$ cat src/rtl/pc_gen_pkg.sv
`default_nettype none
// ============================================================
// pc_gen_pkg : shared widths, reset vector and PC-stage states
// Rev 1.0
// ============================================================
package pc_gen_pkg;

  localparam int ADDR_BUS_WIDTH = 32;
  localparam int GHR_BUS = 5;
  localparam logic [31:0] DEFAULT_RESET_PC = 32'hbfc0_0000;
  localparam int DEFAULT_INST_BYTES = 4;

  typedef enum logic [0:0] {
    PC_STATE_RUN  = 1'b0,
    PC_STATE_HOLD = 1'b1
  } pc_state_e;

endpackage
`default_nettype wire

$ cat src/rtl/pc_gen_if.sv
`default_nettype none
// ============================================================
// pc_gen_if : redirect / BTB / PHT inputs and PC->IF outputs
// Rev 1.0
// ============================================================
interface pc_gen_if
  import pc_gen_pkg::*;
#(
  parameter int ADDR_WIDTH = ADDR_BUS_WIDTH,
  parameter int GHR_WIDTH  = GHR_BUS
);
  logic                  stall;
  logic                  redirect_valid;
  logic [ADDR_WIDTH-1:0] redirect_pc;
  logic [GHR_WIDTH-1:0]  redirect_ghr;
  logic                  btb_hit;
  logic [ADDR_WIDTH-1:0] btb_target;
  logic [1:0]            pht_counter;
  logic [ADDR_WIDTH-1:0] pc_out;
  logic                  is_branch_taken_out;
  logic [GHR_WIDTH-1:0]  pht_index_out;
  logic                  redirect_pending_out;

  modport master (
    input  stall, redirect_valid, redirect_pc, redirect_ghr,
    input  btb_hit, btb_target, pht_counter,
    output pc_out, is_branch_taken_out, pht_index_out, redirect_pending_out
  );

  modport slave (
    output stall, redirect_valid, redirect_pc, redirect_ghr,
    output btb_hit, btb_target, pht_counter,
    input  pc_out, is_branch_taken_out, pht_index_out, redirect_pending_out
  );
endinterface
`default_nettype wire

$ cat src/rtl/pc_gen_redirect_latch.sv
`default_nettype none
// ============================================================
// pc_redirect_latch : holds a redirect that arrived during a stall
// Rev 1.0
// ============================================================
module pc_redirect_latch #(
  parameter int ADDR_WIDTH = 32,
  parameter int GHR_WIDTH  = 5
) (
  input  wire logic                  clk,
  input  wire logic                  rst,
  input  wire logic                  load,
  input  wire logic                  clear,
  input  wire logic [ADDR_WIDTH-1:0] load_pc,
  input  wire logic [GHR_WIDTH-1:0]  load_ghr,
  output logic                       valid,
  output logic [ADDR_WIDTH-1:0]      held_pc,
  output logic [GHR_WIDTH-1:0]       held_ghr
);

  // Load beats clear so the youngest redirect always survives.
  always_ff @(posedge clk) begin
    if (rst) begin
      valid    <= 1'b0;
      held_pc  <= '0;
      held_ghr <= '0;
    end else if (load) begin
      valid    <= 1'b1;
      held_pc  <= load_pc;
      held_ghr <= load_ghr;
    end else if (clear) begin
      valid    <= 1'b0;
    end
  end

endmodule
`default_nettype wire

$ cat src/rtl/pc_gen.sv
`default_nettype none
// ============================================================
// pc_gen : next-fetch-address selection, speculative GHR, gshare index
// Rev 1.0
// ============================================================
module pc_gen
  import pc_gen_pkg::*;
#(
  parameter int                    ADDR_WIDTH = ADDR_BUS_WIDTH,
  parameter int                    GHR_WIDTH  = GHR_BUS,
  parameter logic [ADDR_WIDTH-1:0] RESET_PC   = DEFAULT_RESET_PC,
  parameter int                    INST_BYTES = DEFAULT_INST_BYTES
) (
  input wire logic  clk,
  input wire logic  rst,
  pc_gen_if.master  bus
);

  pc_state_e             state, state_nxt;
  logic [ADDR_WIDTH-1:0] pc, pc_nxt;
  logic [GHR_WIDTH-1:0]  ghr, ghr_nxt;
  logic                  advance;
  logic                  predict_taken;
  logic                  redirect_active;
  logic [ADDR_WIDTH-1:0] sel_pc;
  logic [GHR_WIDTH-1:0]  sel_ghr;
  logic                  latch_valid;
  logic [ADDR_WIDTH-1:0] latch_pc;
  logic [GHR_WIDTH-1:0]  latch_ghr;

  assign advance       = ~bus.stall;
  assign predict_taken = bus.btb_hit & bus.pht_counter[1];

  pc_redirect_latch #(
    .ADDR_WIDTH (ADDR_WIDTH),
    .GHR_WIDTH  (GHR_WIDTH)
  ) u_latch (
    .clk      (clk),
    .rst      (rst),
    .load     (bus.stall & bus.redirect_valid),
    .clear    (advance),
    .load_pc  (bus.redirect_pc),
    .load_ghr (bus.redirect_ghr),
    .valid    (latch_valid),
    .held_pc  (latch_pc),
    .held_ghr (latch_ghr)
  );

  always_ff @(posedge clk) begin
    if (rst) begin
      state <= PC_STATE_RUN;
      pc    <= RESET_PC;
      ghr   <= '0;
    end else begin
      state <= state_nxt;
      if (advance) begin
        pc  <= pc_nxt;
        ghr <= ghr_nxt;
      end
    end
  end

  always_comb begin
    state_nxt       = state;
    redirect_active = bus.redirect_valid;
    sel_pc          = bus.redirect_pc;
    sel_ghr         = bus.redirect_ghr;
    pc_nxt          = pc + ADDR_WIDTH'(INST_BYTES);
    ghr_nxt         = ghr;

    case (state)
      PC_STATE_RUN: begin
        if (bus.stall && bus.redirect_valid) state_nxt = PC_STATE_HOLD;
      end
      PC_STATE_HOLD: begin
        if (!bus.stall) state_nxt = PC_STATE_RUN;
        // A same-cycle redirect is younger than the latched one.
        if (!bus.redirect_valid && latch_valid) begin
          redirect_active = 1'b1;
          sel_pc          = latch_pc;
          sel_ghr         = latch_ghr;
        end
      end
      default: state_nxt = PC_STATE_RUN;
    endcase

    if (redirect_active) begin
      pc_nxt  = sel_pc;
      ghr_nxt = sel_ghr;
    end else begin
      if (predict_taken) pc_nxt = bus.btb_target;
      if (bus.btb_hit)   ghr_nxt = {ghr[GHR_WIDTH-2:0], predict_taken};
    end
  end

  assign bus.pc_out               = pc;
  assign bus.is_branch_taken_out  = predict_taken;
  assign bus.pht_index_out        = pc[GHR_WIDTH+1:2] ^ ghr;
  assign bus.redirect_pending_out = (state == PC_STATE_HOLD);

endmodule
`default_nettype wire
$ cat src/flat_wrapper.sv
// flat-port wrapper written by rule: the top's interface ports become plain ports
module pc_gen_flat import pc_gen_pkg::*;
#(
  parameter int                    ADDR_WIDTH = ADDR_BUS_WIDTH,
  parameter int                    GHR_WIDTH  = GHR_BUS,
  parameter logic [ADDR_WIDTH-1:0] RESET_PC   = DEFAULT_RESET_PC,
  parameter int                    INST_BYTES = DEFAULT_INST_BYTES
)
  (clk, rst, bus_stall, bus_redirect_valid, bus_redirect_pc, bus_redirect_ghr, bus_btb_hit, bus_btb_target, bus_pht_counter, bus_pc_out, bus_is_branch_taken_out, bus_pht_index_out, bus_redirect_pending_out);
  pc_gen_if #(.ADDR_WIDTH(ADDR_WIDTH), .GHR_WIDTH(GHR_WIDTH)) bus_i ();
  input wire logic clk;
  input wire logic rst;
  input wire logic [$bits(bus_i.stall)-1:0] bus_stall;
  input wire logic [$bits(bus_i.redirect_valid)-1:0] bus_redirect_valid;
  input wire logic [$bits(bus_i.redirect_pc)-1:0] bus_redirect_pc;
  input wire logic [$bits(bus_i.redirect_ghr)-1:0] bus_redirect_ghr;
  input wire logic [$bits(bus_i.btb_hit)-1:0] bus_btb_hit;
  input wire logic [$bits(bus_i.btb_target)-1:0] bus_btb_target;
  input wire logic [$bits(bus_i.pht_counter)-1:0] bus_pht_counter;
  output wire logic [$bits(bus_i.pc_out)-1:0] bus_pc_out;
  output wire logic [$bits(bus_i.is_branch_taken_out)-1:0] bus_is_branch_taken_out;
  output wire logic [$bits(bus_i.pht_index_out)-1:0] bus_pht_index_out;
  output wire logic [$bits(bus_i.redirect_pending_out)-1:0] bus_redirect_pending_out;
  assign bus_i.stall = bus_stall;
  assign bus_i.redirect_valid = bus_redirect_valid;
  assign bus_i.redirect_pc = bus_redirect_pc;
  assign bus_i.redirect_ghr = bus_redirect_ghr;
  assign bus_i.btb_hit = bus_btb_hit;
  assign bus_i.btb_target = bus_btb_target;
  assign bus_i.pht_counter = bus_pht_counter;
  assign bus_pc_out = bus_i.pc_out;
  assign bus_is_branch_taken_out = bus_i.is_branch_taken_out;
  assign bus_pht_index_out = bus_i.pht_index_out;
  assign bus_redirect_pending_out = bus_i.redirect_pending_out;
  pc_gen #(.ADDR_WIDTH(ADDR_WIDTH), .GHR_WIDTH(GHR_WIDTH), .RESET_PC(RESET_PC), .INST_BYTES(INST_BYTES)) u_core (.clk(clk), .rst(rst), .bus(bus_i));
endmodule
$ cat config.mk
export PLATFORM = ihp-sg13g2
export DESIGN_NAME = pc_gen_flat
export DESIGN_NICKNAME = d
export VERILOG_FILES = /design/src/rtl/pc_gen_pkg.sv /design/src/rtl/pc_gen_if.sv /design/src/rtl/pc_gen_redirect_latch.sv /design/src/rtl/pc_gen.sv /design/src/flat_wrapper.sv
export SDC_FILE = /design/constraint.sdc
export NUM_CORES = 1
export LEC_CHECK = 0
export ABC_CLOCK_PERIOD_IN_PS = 2150
export BUFFER_PORTS_ARGS = -buffer_cell sg13g2_buf_1
export CORE_MARGIN = 17
export CORE_UTILIZATION = 50
export CTS_CLUSTER_DIAMETER = 40
export DETAILED_ROUTE_END_ITERATION = 6
export GPL_TIMING_DRIVEN = 0
export PLACE_DENSITY_LB_ADDON = 0.2
export SLEW_MARGIN = 20
export SYNTH_ARGS = -nofsm -noshare
export SYNTH_HDL_FRONTEND = slang
export SYNTH_HIERARCHICAL = 1
export SYNTH_SLANG_ARGS = --single-unit
$ cat constraint.sdc
create_clock -name clk -period 2.15 [get_ports clk]
set_input_delay 0.1075 -clock clk [delete_from_list [all_inputs] [get_ports clk]]
set_output_delay 0.1075 -clock clk [all_outputs]
set_load 0.05 [all_outputs]
Word-level counts from Yosys, hierarchy flattened
Index checks and enable logic that the tools add are counted. W data, S select, Z words.

Output and inout bits: 39. Register bits after elaboration: 76. Memory bits (writable): 0. Logic and storage cells: 33. ROM bits: 0. Bits of input ports: 76. Bits in latches: 0. Memories: 0.

Order comparisons: 0. Add/subtract/negate cells: 1. Shift-type cells: 0. Eq/ne operators: 1. Divide/modulo/power cells: 0. Muxes and demuxes: 15. Reductions and logical operators: 5. Bitwise operators: 5. Multipliers: 0.

Operator list (number): $mux W32 (4); $add A32 B3 Y32 const B (1); $mux W5 (4); $mux W1 (6); $xor A5 B5 Y5 (1); $and A1 B1 Y1 (2); $logic_and A1 B1 Y1 (2); $ne A2 B1 Y1 const B (1); $not A1 Y1 (2); $pmux W1 S2 (1); $reduce_and A2 Y1 (1); $reduce_bool A2 Y1 (1); $logic_not A1 Y1 (1).

Depth between registers and ports, before layout
Gate-level depths: netlist of the first run.

Depth after elaboration: 6. Gate-level depth with buffers: 8. Mapped depth without buffers: 6.

Hierarchy
The synthesis of the first run kept the hierarchy.

By module, submodules not included: pc_gen (instances 1, area an instance 5582.5 µm², seq. area each 1861.6 µm², cells an instance 394); pc_redirect_latch (instances 1, area an instance 3167.9 µm², seq. area each 1861.6 µm², cells an instance 165).

Least setup slack after synthesis of the first run
Ideal clock, no wire load.

Kind: register to register. From: reg u_core.pc[4] (netlist: u_core/bus.pc_out[4]). To: reg u_core.pc[15] (netlist: u_core/bus.pc_out[15]). Slack: 758 ps. Required time: 2012 ps. Buffers on the path: 2. Period minus slack after synthesis: 1392 ps. Library setup time: 138 ps. Stages on the path, launching flop included: 8. Data arrival time: 1254 ps. Path through: dfrbpq_1 and4_1 buf_8 and3_2 buf_8 nand4_1 a21o_1 a221oi_1.

Word-level cells in the longest chain between the ends: 3.

Ends and longest elaborated chain: from (decl) (line pc_gen.sv:20) `logic [ADDR_WIDTH-1:0] pc, pc_nxt;`; from (signal assigned) (line pc_gen.sv:57) `pc <= pc_nxt;`; $add A32 B3 Y32 (line pc_gen.sv:68) `pc_nxt = pc + ADDR_WIDTH'(INST_BYTES);`; $mux W32 (line pc_gen.sv:91) `if (predict_taken) pc_nxt = bus.btb_target;`; $mux W32 (line pc_gen.sv:87) `if (redirect_active) begin`.

No other way between the ends. A chain may end at the register's enable or synchronous reset.

Worst setup path after layout of the first run
From: in bus_redirect_valid. To: reg u_core.u_latch.held_ghr[0].

Word-level cells in the longest chain between the ends: 1.

Ends and longest elaborated chain: from (decl) (line flat_wrapper.sv:14) `input wire logic [$bits(bus_i.redirect_valid)-1:0] bus_redirect_valid;`; $and A1 B1 Y1 (line pc_gen.sv:40) `.load (bus.stall & bus.redirect_valid),`; to (signal assigned) (line pc_gen_redirect_latch.sv:30) `held_ghr <= load_ghr;`; to (decl) (line pc_gen_redirect_latch.sv:18) `output logic [GHR_WIDTH-1:0] held_ghr`.

No other way between the ends.

==> results of run 1 <==
[registers in the layout, indices dropped and copies added (netlist names)]
signal	flops
u_core/u_latch/valid	1
u_core/bus.redirect_pending_out	1
u_core/bus.pc_out	32
u_core/u_latch/held_ghr	5
u_core/ghr	5
u_core/u_latch/held_pc	32
[where the power goes]
| group | switching (mW) | internal, mW |
|---|---|---|
| registers | 0.0473 | 1.99 |
| clock network | 0.393 | 0.566 |
| logic | 0.322 | 0.210 |
[repair_timing]
| action | in CTS | in global routing |
|---|---|---|
| pin swaps | 0 | 0 |
| endpoints found under the hold margin | 39 | 0 |
| resized for setup | 1 | 1 |
| setup endpoints to repair | 2 | 1 |
| setup buffers | 0 | 0 |
| hold buffers | 38 | 0 |
[kinds of logic after synthesis]
group	count (synthesis)
and+or+nand+nor	225
muxes	8
other	2
buffers and inverters	74
AOI/OAI and AO/OA	168
xor gates and xnor gates	6
DFF	76
[path summary, 6_finish.rpt]
path / startpoint / to / slack, ns / cells after the start
min reg2reg: u_core/u_latch/held_pc[30] / u_core/u_latch/held_pc[30] / 0.31 / 2
max: bus_redirect_valid / u_core/u_latch/held_ghr[0] / 0.07 / 14
min: bus_btb_target[0] / u_core/bus.pc_out[0] / 0.03 / 4
max reg2reg: u_core/bus.pc_out[4] / u_core/bus.pc_out[31] / 0.48 / 7
[metrics by stage]
step,worst slack [ns],cell area (um^2),std cells,hold slack (ns),TNS [ns]
after CTS,0.0596,11400,841,0.0165,0
after global routing,0.0389,11400,841,0.0122,0
after global placement,0.611,10100,744,0.289,0
after floorplan,0.758,9290,633,0.210,0
final,0.0683,11400,841,0.0287,0
after detailed placement,-0.366,10400,782,0.257,-10.48
[final cells by class]
type,instances,area (um^2)
multi-input cells,407,4210
plain buffers,45,640
tie cells,76,552
repair buffers,187,1710
inverters,29,160
clock buffers,17,392
fillers,852,5560
clock inverters,4,21.8
flip-flops and latches,76,3720
[critical path, delay by kind of cell]
family | cells | cell delay (ns)
buf+inv | 11 | 1.90
simple gates | 2 | 0.23
compound gates | 1 | 0.06
[routing by layer]
layer,vias to the layer above,routed length (um),global-route usage
Metal1,2523,-,-
Metal2,2345,11600,0.295
Metal3,242,10300,0.182
Metal4,2,1730,0.00460
Metal5,-,8,0
[cell usage after synthesis (all sizes together) (2+ instances only)]
library cell   n
nand4          7
dfrbpq        76
and3          14
and2          11
nor2          17
nor3          13
nor4           4
buf           45
or4            2
tiehi          2
nand3         20
xor2           5
inv           29
nand2b        47
a21oi         61
a221oi        35
a22oi         11
or3            2
nand2         68
a21o          36
or2            2
o21ai         25
nor2b          9
and4           8
mux2           8
==> results.py, run 1 <==
metrics = {
    "outcome": {
        "status": "finished with violations",
        "violations": "fanout limit",
    },
    "sta": {
        "relSlewSlack": 0.863,
        "setup_viol": 0,
        "fin_crit_ns": 2.08,
        "drv_fanout": 1,
        "tightest_slew_ns": 0.345,
        "final-max-slew-violation-count": 0,
        "finalClockSkew_ns": 0.00843,
        "timing.fmax_mhz": 480,
        "min_period_over_period": 0.968,
        "rsz0062_at_grt": "no",
        "hold_violations": 0,
    },
    "grt": {
        "grt_pass1_wl_um": 36300,
        "grt_max_degree": 17,
        "antenna_found_initial": 0,
        "grt_pass1_vias": 5122,
        "grt-ovfl-total": 0,
        "track_usage": 0.117,
    },
    "detailed_routing": {
        "vias_per_cell": 6.08,
        "ant_nets": 0,
        "drt_iter0_drc": 380,
        "finalWirelength_um": 23700,
        "drc": 0,
        "num_vias": 5112,
        "routedWlPerCell_um": 28.1,
        "dr.pass1.iters": 4,
    },
    "placement": {
        "dp_hpwl_um": 18600,
        "finalWeightedCongestion": 0.512,
        "numPortBuffers": 111,
    },
    "logic_synthesis": {
        "synth_area_mm2": 0.00875,
        "synth_xor_area_frac": 0.00995,
        "syn_inst": 559,
        "synth_comb_area_leader": "simple AND/OR/NAND/NOR gates",
        "synth_mux_area_frac": 0.0166,
        "avgSynthCellArea_um2": 15.7,
        "synthFlopType": "dfrbpq_1",
        "synth_top_area_cell": "dfrbpq_1",
        "synth_compound_area_frac": 0.221,
        "yosys.area_share.simple": 0.234,
        "yosysTopAreaCellShare": 0.425,
        "yosys-top-cells-area": "dfrbpq_1 (43%), a221oi_1 (5.8%), nand2_1 (5.6%)",
        "ys_seq_area_frac": 0.425,
        "synth.distinct_cells": 37,
        "ys_seq_elements": 76,
        "yosysWarnings": 5,
    },
    "critical_path": {
        "critPathArrivalTime_ns": 2.30,
        "worst-path-max-fanout": 8,
        "critPathMaxStageDelay_ns": 0.37,
        "crit_top_cell": "buf_1",
        "cp.required_ns": 2.37,
        "cp_cell_sequence": "buf_1 -> buf_2 -> buf_1 -> buf_1 -> buf_1 -> buf_1 -> buf_2 -> and2_1 -> buf_16 -> buf_2 -> buf_16 -> nand2_1 -> a21oi_1 -> dlygate4sd3_1",
        "end_kind": "flip-flop",
        "startpoint_type": "input port",
        "cp_slowest_cell": "dlygate4sd3_1",
        "crit_type": "in2reg",
    },
    "job": {
        "maxCapViolations": 0,
    },
    "floorplanning": {
        "initial_core_util": 0.516,
        "die-area_mm2": 0.0277,
        "die_w_um": 166,
        "n_tap_cell": 0,
        "die_h_um": 166,
        "coreArea_mm2": 0.0170,
        "boundaryPins": 115,
        "std_cell_rows": 34,
    },
    "cts": {
        "cts-root-buf": "buf_4",
        "h-tree-depth": 4,
        "insertion_delay_ns": 0.33,
        "clock-sinks": 76,
        "max-clock-path-buffers": 2,
        "tritoncts.num_buffers": 17,
        "cts_tree": "built",
        "cts.clk_slew.worst_paths_ns": 0.03,
    },
    "final_layout": {
        "layout_common_cells": "buf_1 (161), dfrbpq_1 (76), tiehi (76), nand2_1 (68), a21oi_1 (48)",
        "fin_util": 0.672,
        "fin_nets": 915,
        "drive_gt1_frac": 0.0809,
        "final_common_cell": "buf_1",
        "syn2layout_area_growth_pct": 30.4,
        "num_antenna_cells": 0,
    },
    "power": {
        "peakVddDrop_v": 0.00385,
        "powerDensity_mw_per_mm2": 310,
        "total_power_mw": 3.53,
        "power.leakage_nw": 417,
    },
    "hold_path": {
        "hp-class": "in2reg",
    },
}
Power figures use the tool's default switching activity.
==> run 2, diff against run 1 <==
Settings changed: CORE_UTILIZATION 50 to 49.
==> run 2 against run 1 <==
Non-clock buffer count increased by 1. Core utilization decreased by 0.40 points. Design area increased by 0.13%. Cell count increased by 0.12%. Hold slack improved by 0.013 ns. Sequential power about the same. Worst setup slack improved by 0.058 ns. Critical path type unchanged. Largest power group unchanged. The flow still finishes with violations (fanout limit).
==> results.py, run 2 (synthesis gave the netlist of run 1 again) <==
metrics = {
    "detailed_routing": {
        "dr.pass1.iters": 4,
        "routedWlPerCell_um": 28.4,
        "finalWirelength_um": 23900,
        "routedLengthmetal2_um": 11900,
        "vias_per_cell": 6.10,
        "wl_metal3_um": 10100,
        "routed-wl-metal4_um": 1730,
        "drt_iter0_drc": 458,
        "drc": 0,
        "ant_nets": 0,
        "num_vias": 5132,
    },
    "hold_path": {
        "hp-class": "in2reg",
    },
    "floorplanning": {
        "die_w_um": 168,
        "boundaryPins": 115,
        "coreArea_mm2": 0.0171,
        "die_h_um": 168,
        "initial_core_util": 0.512,
        "std_cell_rows": 34,
        "n_tap_cell": 0,
        "die-area_mm2": 0.0281,
    },
    "power": {
        "power.switching_uw": 759,
        "switching_share": 0.215,
        "p_int_mw": 2.77,
        "p_seq_frac": 0.579,
        "power.leakage_nw": 429,
        "p_clk_frac": 0.271,
        "peakVddDrop_v": 0.0280,
        "share_comb_of_total_power": 0.151,
        "powerDensity_mw_per_mm2": 309,
    },
    "grt": {
        "grt_pass1_vias": 5206,
        "antenna_found_initial": 0,
        "grt_max_degree": 17,
        "grt_pass1_wl_um": 36800,
        "grt-ovfl-total": 0,
        "track_usage": 0.117,
    },
    "final_layout": {
        "num_antenna_cells": 0,
        "drive_gt1_frac": 0.0796,
        "layoutNonFillerInstCount": 842,
        "final_common_cell": "buf_1",
        "fin_util": 0.668,
        "syn2layout_area_growth_pct": 30.5,
        "fill_cells": 836,
        "layout_common_cells": "buf_1 (162), dfrbpq_1 (76), tiehi (76), nand2_1 (68), a21oi_1 (48)",
        "fin_nets": 916,
    },
    "critical_path": {
        "cp.required_ns": 2.35,
        "worst-path-max-fanout": 8,
        "startpoint_type": "input port",
        "crit_type": "in2reg",
        "end_kind": "flip-flop",
        "critPathArrivalTime_ns": 2.23,
    },
    "sta": {
        "timing.fmax_mhz": 494,
        "min_period_over_period": 0.941,
        "final-max-slew-violation-count": 0,
        "hold_violations": 0,
        "fin_crit_ns": 2.02,
        "setup_viol": 0,
        "drv_fanout": 1,
        "finalClockSkew_ns": 0.00770,
        "tightest_slew_ns": 0.333,
        "relSlewSlack": 0.867,
        "rsz0062_at_grt": "no",
    },
    "placement": {
        "place_inst": 782,
        "finalWeightedCongestion": 0.509,
        "numPortBuffers": 111,
        "dp_hpwl_um": 18800,
    },
    "cts": {
        "cts_setup_buffers": 0,
        "cts-root-buf": "buf_4",
        "insertion_delay_ns": 0.34,
        "h-tree-depth": 4,
        "max-clock-path-buffers": 2,
        "cts_tree": "built",
        "tritoncts.num_buffers": 17,
        "clock-sinks": 76,
        "cts.clk_slew.worst_paths_ns": 0.03,
    },
    "outcome": {
        "status": "finished with violations",
        "violations": "fanout limit",
    },
    "job": {
        "maxCapViolations": 0,
    },
}
-- run 2: changes by cell type in the layout (fill, tap and decap cells not counted) --
cell	delta
buf_2	-1
buf_1	+1
dlygate4sd3_1	+1
-- run 2: power groups by stage --
stage	clock network [mW]	registers, mW	logic, mW
after detailed placement	0	2.06	0.480
after CTS	0.966	2.04	0.524
after global routing	1.03	2.05	0.575
after global placement	0	2.06	0.453
after floorplan	0	2.12	0.251
final	0.956	2.04	0.532
-- run 2: path summary, 6_finish.rpt --
path | from | endpoint | slack [ns] | cells after the start
worst max-delay path | bus_redirect_valid | u_core/u_latch/held_pc[2] | 0.13 | 14
worst min-delay path | bus_btb_target[24] | u_core/bus.pc_out[24] | 0.04 | 3
worst max register to register | u_core/bus.pc_out[3] | u_core/bus.pc_out[31] | 0.46 | 7
worst min register to register | u_core/u_latch/held_ghr[0] | u_core/u_latch/held_ghr[0] | 0.30 | 2
-- run 2: layout make-up --
class / count / area, um^2 / area share
buffer: 45 / 640 / 0.0561
clock buffer: 17 / 392 / 0.0343
clock inverter: 4 / 21.8 / 0.00191
inverter: 29 / 160 / 0.0140
multi-input combinational: 407 / 4210 / 0.369
sequential: 76 / 3720 / 0.326
tie: 76 / 552 / 0.0483
timing repair buffer: 188 / 1720 / 0.151
-- run 2: critical path: stages --
cell and delay (ns):
buf_1 0.09, buf_2 0.10, buf_1 0.19, buf_1 0.15
buf_1 0.19, buf_1 0.16, buf_1 0.23, and2_1 0.22
buf_16 0.10, buf_2 0.18, buf_8 0.13, buf_1 0.20
nand2_1 0.09, a21oi_1 0.09
-- run 2: metal layers --
layer / vias to the layer above / part of all wire / global-route usage
Metal2: 2355 / 0.50 / 0.300
Metal5: - / 0.0077 / 0.00251
Metal1: 2528 / - / -
Metal3: 237 / 0.42 / 0.176
Metal4: 12 / 0.072 / 0.00436
-- run 2: repair_timing --
item,in CTS,in global routing
endpoints found under the setup margin,0,31
resized for setup,0,1
hold buffers,37,2
hold endpoints to repair,38,2
-- run 2: per-stage QoR --
step                setup slack, ns  power (mW)  hold WS (ns)  cell area, um^2  TNS, ns
finish                        0.127        3.53        0.0414            11400        0
global route                 0.0243        3.65       0.00668            11400        0
CTS                          0.0220        3.53      0.000771            11400        0
detailed placement           -0.340        2.54         0.254            10400    -9.72
global placement              0.601        2.51         0.289            10100        0
floorplan                     0.758        2.37         0.210             9290        0
